[src/rtl/gravity_tick_ctrl.sv]
// -----------------------------------------------------------------------------
// gravity_tick_ctrl
//
// Fall-rate controller for a falling-block game. It turns the rising edges of
// an externally divided clock (clkdiv) into single-cycle fall_tick pulses,
// and provides a soft-drop mode with its own fixed tick period. It also
// supports pausing and a level counter driven by cleared lines. The current
// level selects the divider bound (upperbound) that is fed back to the
// divider.
//
// Ports
//   clk          in   1   system clock; also clocks the divider
//   rst_n        in   1   asynchronous active-low reset
//   clkdiv       in   1   divided clock from the divider, synchronous to clk
//   start        in   1   1-cycle pulse: begin a new game (used in IDLE only)
//   game_over    in   1   1-cycle pulse: end the current game
//   pause        in   1   level: hold gravity while high
//   soft_drop    in   1   level: fast fall while high
//   lines_valid  in   1   1-cycle strobe qualifying lines_cnt
//   lines_cnt    in   3   lines cleared by the last lock, 0..4
//   upperbound   out  32  registered divider bound derived from level
//   fall_tick    out  1   1-cycle pulse: move the piece down one row
//   level        out  4   current level, 0..MAX_LEVEL
//   total_lines  out  16  lines cleared this game, saturating at 16'hFFFF
//   running      out  1   high only in the RUNNING state
//
// Handshake note: there is no back-pressure anywhere in this block.
// lines_valid is a one-cycle qualifier: lines_cnt is consumed on every clock
// edge where lines_valid is high and the game is not IDLE. fall_tick is a
// one-cycle pulse that the consumer must act on in the cycle it is seen.
// -----------------------------------------------------------------------------
module gravity_tick_ctrl #(
    parameter int unsigned BASE_BOUND      = 25_000_000,
    parameter int unsigned BOUND_STEP      = 2_000_000,
    parameter int unsigned MIN_BOUND       = 2_500_000,
    parameter int unsigned LINES_PER_LEVEL = 10,
    parameter int unsigned MAX_LEVEL       = 9,
    parameter int unsigned SOFT_PERIOD     = 5_000_000
) (
    input  logic        clk,
    input  logic        rst_n,
    input  logic        clkdiv,
    input  logic        start,
    input  logic        game_over,
    input  logic        pause,
    input  logic        soft_drop,
    input  logic        lines_valid,
    input  logic [2:0]  lines_cnt,
    output logic [31:0] upperbound,
    output logic        fall_tick,
    output logic [3:0]  level,
    output logic [15:0] total_lines,
    output logic        running
);

    // ------------------------------------------------------------------
    // State encoding
    // ------------------------------------------------------------------
    localparam logic [1:0] ST_IDLE    = 2'd0;
    localparam logic [1:0] ST_RUNNING = 2'd1;
    localparam logic [1:0] ST_PAUSED  = 2'd2;

    // ------------------------------------------------------------------
    // Parameter-derived constants, sized to the datapaths that use them
    // ------------------------------------------------------------------
    localparam int unsigned CNT_W = (SOFT_PERIOD > 2) ? $clog2(SOFT_PERIOD) : 1;

    localparam logic [CNT_W-1:0] SOFT_LAST = CNT_W'(SOFT_PERIOD - 1);
    localparam logic [31:0]      BASE_U    = 32'(BASE_BOUND);
    localparam logic [31:0]      STEP_U    = 32'(BOUND_STEP);
    localparam logic [31:0]      MIN_U     = 32'(MIN_BOUND);
    localparam logic [15:0]      LPL_U     = 16'(LINES_PER_LEVEL);
    localparam logic [3:0]       MAX_LVL   = 4'(MAX_LEVEL);

    // ------------------------------------------------------------------
    // Internal state
    // ------------------------------------------------------------------
    logic [1:0]       state;
    logic [1:0]       state_nxt;
    logic             clkdiv_q;
    logic [CNT_W-1:0] soft_cnt;
    logic             soft_fire;
    logic [15:0]      lines_in_level;

    // Combinational helpers
    logic        div_rise;
    logic        is_running;
    logic        stay_running;
    logic        soft_active;
    logic        grav_evt;
    logic        game_start;
    logic        lines_accept;
    logic [16:0] total_sum;
    logic [15:0] lil_sum;
    logic [35:0] step_total;
    logic [31:0] bound_diff;
    logic [31:0] bound_nxt;

    // ------------------------------------------------------------------
    // Next-state logic. game_over wins over pause; start only matters in IDLE.
    // ------------------------------------------------------------------
    always_comb begin
        state_nxt = state;
        case (state)
            ST_IDLE: begin
                if (start) begin
                    state_nxt = ST_RUNNING;
                end
            end
            ST_RUNNING: begin
                if (game_over) begin
                    state_nxt = ST_IDLE;
                end else if (pause) begin
                    state_nxt = ST_PAUSED;
                end
            end
            ST_PAUSED: begin
                if (game_over) begin
                    state_nxt = ST_IDLE;
                end else if (!pause) begin
                    state_nxt = ST_RUNNING;
                end
            end
            default: state_nxt = ST_IDLE;
        endcase
    end

    assign is_running = (state == ST_RUNNING);
    assign running    = is_running;

    // A tick is only issued if the machine is RUNNING now and stays RUNNING
    // across this edge. This suppresses a tick that is pending when pause
    // or game_over arrives, so fall_tick is never seen outside RUNNING.
    assign stay_running = is_running && (state_nxt == ST_RUNNING);

    // clkdiv_q follows clkdiv in every state. A rise seen outside RUNNING is
    // therefore consumed and never replayed later.
    assign div_rise    = clkdiv && !clkdiv_q;
    assign soft_active = is_running && soft_drop;
    assign grav_evt    = div_rise && !soft_drop;

    // ------------------------------------------------------------------
    // State register, edge detector, soft-drop timer, tick generation
    // ------------------------------------------------------------------
    always_ff @(posedge clk or negedge rst_n) begin
        if (!rst_n) begin
            state     <= ST_IDLE;
            clkdiv_q  <= 1'b0;
            soft_cnt  <= '0;
            soft_fire <= 1'b0;
            fall_tick <= 1'b0;
        end else begin
            state    <= state_nxt;
            clkdiv_q <= clkdiv;

            // Soft-drop timer: free-runs while active and wraps at
            // SOFT_PERIOD-1. Any break in soft_drop or RUNNING restarts it.
            if (soft_active) begin
                if (soft_cnt == SOFT_LAST) begin
                    soft_cnt <= '0;
                end else begin
                    soft_cnt <= soft_cnt + CNT_W'(1);
                end
            end else begin
                soft_cnt <= '0;
            end

            // The wrap is registered once before it reaches fall_tick. This
            // puts the first soft tick SOFT_PERIOD+1 cycles after soft_drop
            // is first sampled high, and the later ticks SOFT_PERIOD apart.
            soft_fire <= soft_active && (soft_cnt == SOFT_LAST);

            fall_tick <= stay_running && (grav_evt || soft_fire);
        end
    end

    // ------------------------------------------------------------------
    // Line accounting and level counter
    // ------------------------------------------------------------------
    assign game_start   = (state == ST_IDLE) && start;
    assign lines_accept = lines_valid && (state != ST_IDLE);
    assign total_sum    = {1'b0, total_lines} + {14'd0, lines_cnt};
    assign lil_sum      = lines_in_level + {13'd0, lines_cnt};

    always_ff @(posedge clk or negedge rst_n) begin
        if (!rst_n) begin
            level          <= 4'd0;
            total_lines    <= 16'd0;
            lines_in_level <= 16'd0;
        end else if (game_start) begin
            level          <= 4'd0;
            total_lines    <= 16'd0;
            lines_in_level <= 16'd0;
        end else if (lines_accept) begin
            total_lines <= total_sum[16] ? 16'hFFFF : total_sum[15:0];

            if (level < MAX_LVL) begin
                // lines_cnt is at most 4 and LINES_PER_LEVEL is at least 4,
                // so one strobe can never be worth more than one level.
                if (lil_sum >= LPL_U) begin
                    level          <= level + 4'd1;
                    lines_in_level <= lil_sum - LPL_U;
                end else begin
                    lines_in_level <= lil_sum;
                end
            end else begin
                // At the top level the remainder is meaningless; keep it at 0.
                lines_in_level <= 16'd0;
            end
        end
    end

    // ------------------------------------------------------------------
    // Divider bound: BASE - level*STEP, clamped at MIN_BOUND. The product
    // is kept 36 bits wide so a large step cannot wrap before the
    // underflow test.
    // ------------------------------------------------------------------
    always_comb begin
        step_total = 36'(level) * 36'(STEP_U);
        bound_diff = 32'd0;
        bound_nxt  = MIN_U;
        if (step_total <= {4'd0, BASE_U}) begin
            bound_diff = BASE_U - step_total[31:0];
            if (bound_diff >= MIN_U) begin
                bound_nxt = bound_diff;
            end
        end
    end

    always_ff @(posedge clk or negedge rst_n) begin
        if (!rst_n) begin
            upperbound <= BASE_U;
        end else begin
            upperbound <= bound_nxt;
        end
    end

endmodule
[config.mk]
export PLATFORM = asap7
export DESIGN_NAME = gravity_tick_ctrl
export DESIGN_NICKNAME = d
export VERILOG_FILES = /design/src/rtl/gravity_tick_ctrl.sv
export SDC_FILE = /design/constraint.sdc
export NUM_CORES = 1
export LEC_CHECK = 0
export ABC_AREA = 1
export BUFFER_PORTS_ARGS = -buffer_cell BUFx2_ASAP7_75t_R
export CORE_ASPECT_RATIO = 1.1
export CORE_MARGIN = 2
export CORE_UTILIZATION = 45
export CORNER = BC
export CTS_CLUSTER_SIZE = 40
export DETAILED_ROUTE_END_ITERATION = 12
export PLACE_DENSITY = 0.68
export SYNTH_ARGS = -nofsm -noshare
export SYNTH_HDL_FRONTEND = slang
export SYNTH_SLANG_ARGS = --single-unit
[constraint.sdc]
# times in ps, capacitances in fF
create_clock -name clk -period 400 [get_ports clk]
set_clock_uncertainty 5 [all_clocks]
set_input_delay 40 -clock clk [delete_from_list [all_inputs] [get_ports clk]]
set_output_delay 40 -clock clk [all_outputs]
set_load 1 [all_outputs]
==> results of run 1 <==
-- worst max-delay path by stage --
stage | slack (ps) | endpoint | start
6_report | 56 | lines_in_level[7]$_DFFE_PN0P_ | lines_in_level[0]$_DFFE_PN0P_
5_1_grt | 40 | level[1]$_DFFE_PN0P_ | lines_in_level[0]$_DFFE_PN0P_
4_1_cts | 57 | lines_in_level[7]$_DFFE_PN0P_ | lines_in_level[0]$_DFFE_PN0P_
2_1_floorplan | 91 | lines_in_level[7]$_DFFE_PN0P_ | lines_in_level[0]$_DFFE_PN0P_
3_3_place_gp | 67 | lines_in_level[7]$_DFFE_PN0P_ | lines_cnt[0]
3_5_place_dp | 58 | lines_in_level[7]$_DFFE_PN0P_ | lines_cnt[0]
-- through the flow --
stage	hold WS [ps]	total power [mW]
floorplan	9.21	0.882
global placement	34.4	0.969
detailed placement	34.7	0.973
CTS	1.35	1.17
global route	1.67	1.21
finish	4.28	1.17
-- per-layer routing --
metal / share of wire / GRT usage / wire length (um) / vias up
M7: 0 / 0 / 0 / -
M6: 0 / 0 / 0 / 0
M5: 0.029 / 0.0150 / 42 / 0
M4: 0.085 / 0.0167 / 124 / 50
M3: 0.49 / 0.123 / 713 / 254
M2: 0.39 / 0.141 / 573 / 2840
M1: - / - / - / 2022
-- cells in the final DEF (no fill, tap or decap), drive strengths merged, types with 3 or more instances in the layout --
cell type | synthesis | layout
INV | 121 | 124
NOR3 | 6 | 6
DFFASRHQN | 83 | 83
BUF | 25 | 73
AOI211 | 3 | 3
NAND2 | 70 | 70
OAI22 | 7 | 7
XOR2 | 18 | 18
TIEHI | 1 | 83
AND4 | 7 | 7
TIELO | 1 | 12
OR4 | 3 | 3
XNOR2 | 4 | 4
AND3 | 29 | 29
FA | 3 | 3
AO21 | 22 | 22
AOI21 | 26 | 26
AND2 | 17 | 17
OA21 | 11 | 11
NAND3 | 10 | 10
AO22 | 8 | 8
OR2 | 5 | 5
OAI21 | 35 | 35
NOR2 | 73 | 73
-- registers in the layout (all words and copies together), names as in the netlist --
signal and cells:
total_lines 16, lines_in_level 16, clkdiv_q 1, state 2, fall_tick 1, soft_fire 1
upperbound 19, soft_cnt 23, level 4
-- area by class of cell --
class,count,area share
multi-input combinational,364,0.439
inverter,121,0.0614
clock inverter,3,0.00277
tie,95,0.0465
tap,100,0.0326
timing repair buffer,60,0.0493
clock buffer,13,0.0165
sequential,83,0.352
-- where the power goes --
group          internal [mW]  switching (mW)
combinational          0.245           0.360
clock                 0.0927           0.108
sequential             0.302          0.0587
-- what timing repair did --
item	in CTS	in global routing
hold endpoints to repair	10	0
hold buffers	6	0
setup buffers	0	0
-- cells by family after synthesis --
group           count (synthesis)  synth area share
compound gates                115             0.169
xor+xnor                       22            0.0458
fa+ha+maj                       4           0.00952
buf+inv                       146            0.0939
flops                          83             0.403
other cells                     2           0.00112
simple gates                  223             0.277
-- critical path, delay by kind of cell, from the launching register on --
family                   cells  cell delay (ps)
AND/OR/NAND/NOR              5              100
adder cells (fa/ha/maj)      1               62
buffers and inverters        3               55
flip-flops                   1               52
AO/OA/AOI/OAI                2               48
==> results.py, run 1 <==
metrics = {
    "global_routing": {
        "track_usage": 0.0610,
        "grt_overflow": 0,
        "grt_pass1_vias": 4815,
        "grt_max_degree": 57,
        "grt_pass1_wl_mm": 2.39,
    },
    "run_status": {
        "outcome": "finished clean",
    },
    "logic_synthesis": {
        "synth.largest_area_cell": "DFFASRHQNx1",
        "synth_area_per_cell_sq_um": 0.131,
        "synth.area.top_cells": "DFFASRHQNx1 (40%), NOR2x1 (7.6%), NAND2x1 (7.3%)",
        "synthesis.area_sq_um": 78.1,
        "ys_types": 37,
        "ys_ff_latch": 83,
        "synthArstFlopShare": 1.00,
        "yosysTopAreaCellShare": 0.403,
        "synthMostInstantiatedCell": "INVx1",
        "synth_flop_cell": "DFFASRHQNx1",
        "syn_inst": 595,
        "yosys-top-cells-count": "INVx1 (112), DFFASRHQNx1 (83), NOR2x1 (68), NAND2x1 (65), OAI21x1 (35)",
        "ys_seq_area_frac": 0.403,
        "synth_warnings": 1,
    },
    "route": {
        "vias_per_cell": 6.16,
        "avgRoutedWirePerCell_um": 1.73,
        "dr.pass1.iters": 4,
        "ant_nets": 0,
        "via_count": 5166,
        "drt-initial-drc-count": 88,
        "drt_drc_violations_left": 0,
        "drt_wl_total_mm": 1.45,
    },
    "sta": {
        "final.setup.tns_ps": 0,
        "worstMarginPinSlew_ps": 138,
        "fin_crit_ps": 344,
        "layout_setup_ws_ps": 56.1,
        "rsz0062_at_grt": "false",
        "setup_violations": 0,
        "finalHoldViolCount": 0,
        "slew_viol_final": 0,
        "slew_headroom": 0.567,
        "max_freq_mhz": 2910,
        "period_share": 0.860,
    },
    "placed_design": {
        "place_ws_ps": 58.4,
        "post_dp_cell_area_sq_um": 87.2,
        "hpwlAfterDp_mm": 1.17,
        "placed_cells": 817,
        "place_congestion": 0.575,
        "io_buffers": 52,
    },
    "setup_path": {
        "worst_r2r_startpoint": "lines_in_level[0]$_DFFE_PN0P_",
        "crit_chain": "INVx2 > NAND2x2 > FAx1 > INVx1 > NAND2x1 > NAND2x2 > NAND3x2 > NOR2x2 > AOI21x1 > INVx4 > OAI22x1",
        "start_kind": "flop",
        "r2r_slack_ps": 56,
        "endpoint_kind": "flop",
        "r2r-end": "lines_in_level[7]$_DFFE_PN0P_",
        "arrival_ps": 372,
        "slowest_delay_ps": 62,
        "crit_required_ps": 428,
        "slowest_stage": "FAx1",
        "reg2reg_depth": 11,
        "path_class": "flop to flop",
        "cp_max_fo": 9,
        "cp_common_cell": "NAND2x2",
    },
    "clocking": {
        "cts_tree": "done",
        "ctsResizeCount": 0,
        "cts.clk_slew.worst_paths_ps": 18,
        "clk_latency_ps": 48,
        "cts.root.buffer_cell": "BUFx4",
        "clk_path_buf_depth": 2,
        "htree_levels": 3,
        "cts_buffers": 9,
        "cts.sinks": 83,
    },
    "min_path": {
        "holdPathStages": 3,
        "hold_start": "game_over",
        "hold_end": "fall_tick$_DFF_PN0_",
        "hp-class": "input port to flop",
    },
    "layout": {
        "fin_area_sq_um": 89.3,
        "syn_to_final_growth_pct": 14.4,
        "final_core_util": 0.530,
        "diodes": 0,
        "n_fill_cell": 899,
        "multi_input_area_sq_um": 39.2,
        "final_layout_size_suffix_gt1_frac": 0.203,
        "fin_nets": 748,
        "seq_area_sq_um": 31.5,
        "fin_cells": 839,
    },
    "run": {
        "maxCapViolCount": 0,
    },
    "power_and_ir_drop": {
        "ir_drop_mv": 2.91,
        "leakage_nw": 42.9,
        "powerDensity_mw_per_mm2": 13100,
    },
    "die": {
        "die_x_um": 16.6,
        "rows": 50,
        "io_pins": 65,
        "die_height_um": 17.8,
        "start_util": 0.464,
        "fp.dieArea_sq_um": 295,
        "core_sq_um": 168,
    },
}
Power figures use the tool's default switching activity.
==> run 2, diff against run 1 <==
--- a/config.mk
+++ b/config.mk
@@ -13,7 +13,7 @@
 export CORNER = BC
 export CTS_CLUSTER_SIZE = 40
 export DETAILED_ROUTE_END_ITERATION = 12
-export PLACE_DENSITY = 0.68
+export PLACE_DENSITY = 0.77
 export SYNTH_ARGS = -nofsm -noshare
 export SYNTH_HDL_FRONTEND = slang
 export SYNTH_SLANG_ARGS = --single-unit
==> results.py, run 2 (same netlist as run 1, synthesis figures left out) <==
metrics = {
    "route": {
        "dr_wl_m4_um": 102,
        "drt-initial-drc-count": 132,
        "dr.pass1.iters": 4,
        "m2Wirelength_um": 529,
        "ant_nets": 0,
        "drt_drc_violations_left": 0,
        "drt_wl_total_mm": 1.46,
        "vias_per_cell": 6.26,
        "via_count": 5244,
        "dr_wl_m3_um": 771,
        "avgRoutedWirePerCell_um": 1.75,
    },
    "layout": {
        "diodes": 0,
        "largest_reg_flops": 23,
        "top_register": "soft_cnt",
        "syn_to_final_growth_pct": 14.4,
        "fin_nets": 747,
        "final_layout_size_suffix_gt1_frac": 0.202,
        "n_fill_cell": 846,
        "reg_top3": "soft_cnt: 23 flops, upperbound: 19 flops",
        "final_common_cell": "INVx1",
        "final_cell_mix": "INVx1 (112), DFFASRHQNx1 (83), TIEHIx1 (83)",
    },
    "setup_path": {
        "cp_max_fo": 9,
        "endpoint_kind": "flop",
        "reg2reg_depth": 11,
        "arrival_ps": 374,
        "start_kind": "flop",
        "path_class": "flop to flop",
        "r2r_slack_ps": 54,
        "r2r-end": "lines_in_level[7]$_DFFE_PN0P_",
        "crit_required_ps": 428,
        "worst_r2r_startpoint": "lines_in_level[0]$_DFFE_PN0P_",
    },
    "sta": {
        "slew_headroom": 0.400,
        "max_freq_mhz": 2890,
        "slew_viol_final": 0,
        "layout_setup_ws_ps": 54.3,
        "rsz0062_at_grt": "false",
        "final.setup.tns_ps": 0,
        "worstMarginPinSlew_ps": 192,
        "finalHoldViolCount": 0,
        "period_share": 0.864,
        "setup_violations": 0,
        "fin_crit_ps": 346,
    },
    "die": {
        "start_util": 0.464,
        "rows": 50,
        "core_sq_um": 168,
        "fp.dieArea_sq_um": 295,
        "io_pins": 65,
        "die_height_um": 17.8,
        "die_x_um": 16.6,
    },
    "global_routing": {
        "grt_max_degree": 52,
        "grt_overflow": 0,
        "grt_pass1_vias": 4996,
        "track_usage": 0.0611,
        "grt_pass1_wl_mm": 2.41,
    },
    "power_and_ir_drop": {
        "p_total_mw": 1.18,
        "p_comb_frac": 0.515,
        "leakage_nw": 43.0,
        "swShare": 0.455,
        "powerDensity_mw_per_mm2": 13200,
        "ir_drop_mv": 3.31,
        "p_int_uw": 644,
        "p_switching_uw": 537,
        "pwr-share-seq": 0.306,
        "pwr-share-clk": 0.180,
    },
    "placed_design": {
        "hpwlAfterDp_mm": 1.16,
        "place_congestion": 0.580,
        "io_buffers": 52,
        "place_ws_ps": 58.7,
    },
    "clocking": {
        "cts_buffers": 9,
        "clk_path_buf_depth": 2,
        "cts.root.buffer_cell": "BUFx4",
        "clk_latency_ps": 49,
        "htree_levels": 3,
        "cts_tree": "done",
        "postCtsSetupRepairBufs": 0,
        "cts.clk_slew.worst_paths_ps": 20,
        "cts.sinks": 83,
    },
    "run_status": {
        "outcome": "finished clean",
    },
    "min_path": {
        "hold_end": "fall_tick$_DFF_PN0_",
        "hp-class": "input port to flop",
        "hold_start": "game_over",
        "holdPathStages": 3,
    },
    "run": {
        "maxCapViolCount": 0,
    },
}
-- run 2: how the worst max path moves through the flow --
stage                                       start                       endpoint  slack [ps]  cells after the start
global route        lines_in_level[0]$_DFFE_PN0P_  lines_in_level[7]$_DFFE_PN0P_          42                     11
floorplan           lines_in_level[0]$_DFFE_PN0P_  lines_in_level[7]$_DFFE_PN0P_          91                     11
CTS                 lines_in_level[0]$_DFFE_PN0P_  lines_in_level[7]$_DFFE_PN0P_          58                     11
finish              lines_in_level[0]$_DFFE_PN0P_  lines_in_level[7]$_DFFE_PN0P_          54                     11
detailed placement                   lines_cnt[0]  lines_in_level[7]$_DFFE_PN0P_          59                     11
global placement                     lines_cnt[0]  lines_in_level[7]$_DFFE_PN0P_          68                     11
-- run 2: critical path, cell delays in order, from the launching register on --
cell and delay, ps:
DFFASRHQNx1 53, INVx2 11, NAND2x2 11, FAx1 63, INVx1 28, NAND2x1 26, NAND2x2 15, NAND3x2 23
NOR2x2 24, AOI21x1 36, INVx4 15, OAI22x1 11
-- run 2: repair_timing --
| item | CTS | global route |
|---|---|---|
| resized for setup | 0 | 0 |
| hold buffers | 5 | 0 |
| endpoints found under the setup margin | 0 | 0 |
| hold endpoints to repair | 3 | 0 |
-- run 2: stage by stage --
stage | hold slack, ps | utilization | instance area, sq um | std cells
CTS | 1.50 | 0.531 | 89.3 | 838
floorplan | 9.21 | - | 82.1 | 688
detailed placement | 34.5 | 0.518 | 87.2 | 817
finish | 3.74 | 0.531 | 89.3 | 838
global route | 1.30 | 0.531 | 89.3 | 838
global placement | 34.0 | 0.518 | 87.2 | 817
-- run 2: layout make-up --
cell class                 count  area (sq um)  area share
timing repair buffer          59          4.33      0.0485
tap                          100          2.92      0.0326
inverter                     121          5.48      0.0614
sequential                    83          31.5       0.352
multi-input combinational    364          39.2       0.439
clock inverter                 4         0.350     0.00392
clock buffer                  12          1.46      0.0163
tie                           95          4.16      0.0465
-- run 2: routing by layer --
| layer | vias to the layer above | GRT usage | share of wire |
|---|---|---|---|
| M1 | 2020 | - | - |
| M2 | 2928 | 0.128 | 0.36 |
| M3 | 241 | 0.131 | 0.53 |
| M4 | 55 | 0.0146 | 0.070 |
| M5 | 0 | 0.0228 | 0.041 |
| M6 | 0 | 0 | 0 |
| M7 | - | 0 | 0 |
-- run 2: power groups by stage --
| stage | Clock, mW | Sequential [mW] | Combinational (mW) |
|---|---|---|---|
| after detailed placement | 0 | 0.368 | 0.608 |
| after global routing | 0.225 | 0.365 | 0.638 |
| after floorplan | 0 | 0.349 | 0.532 |
| after CTS | 0.214 | 0.362 | 0.610 |
| after global placement | 0 | 0.367 | 0.599 |
| final | 0.212 | 0.361 | 0.608 |
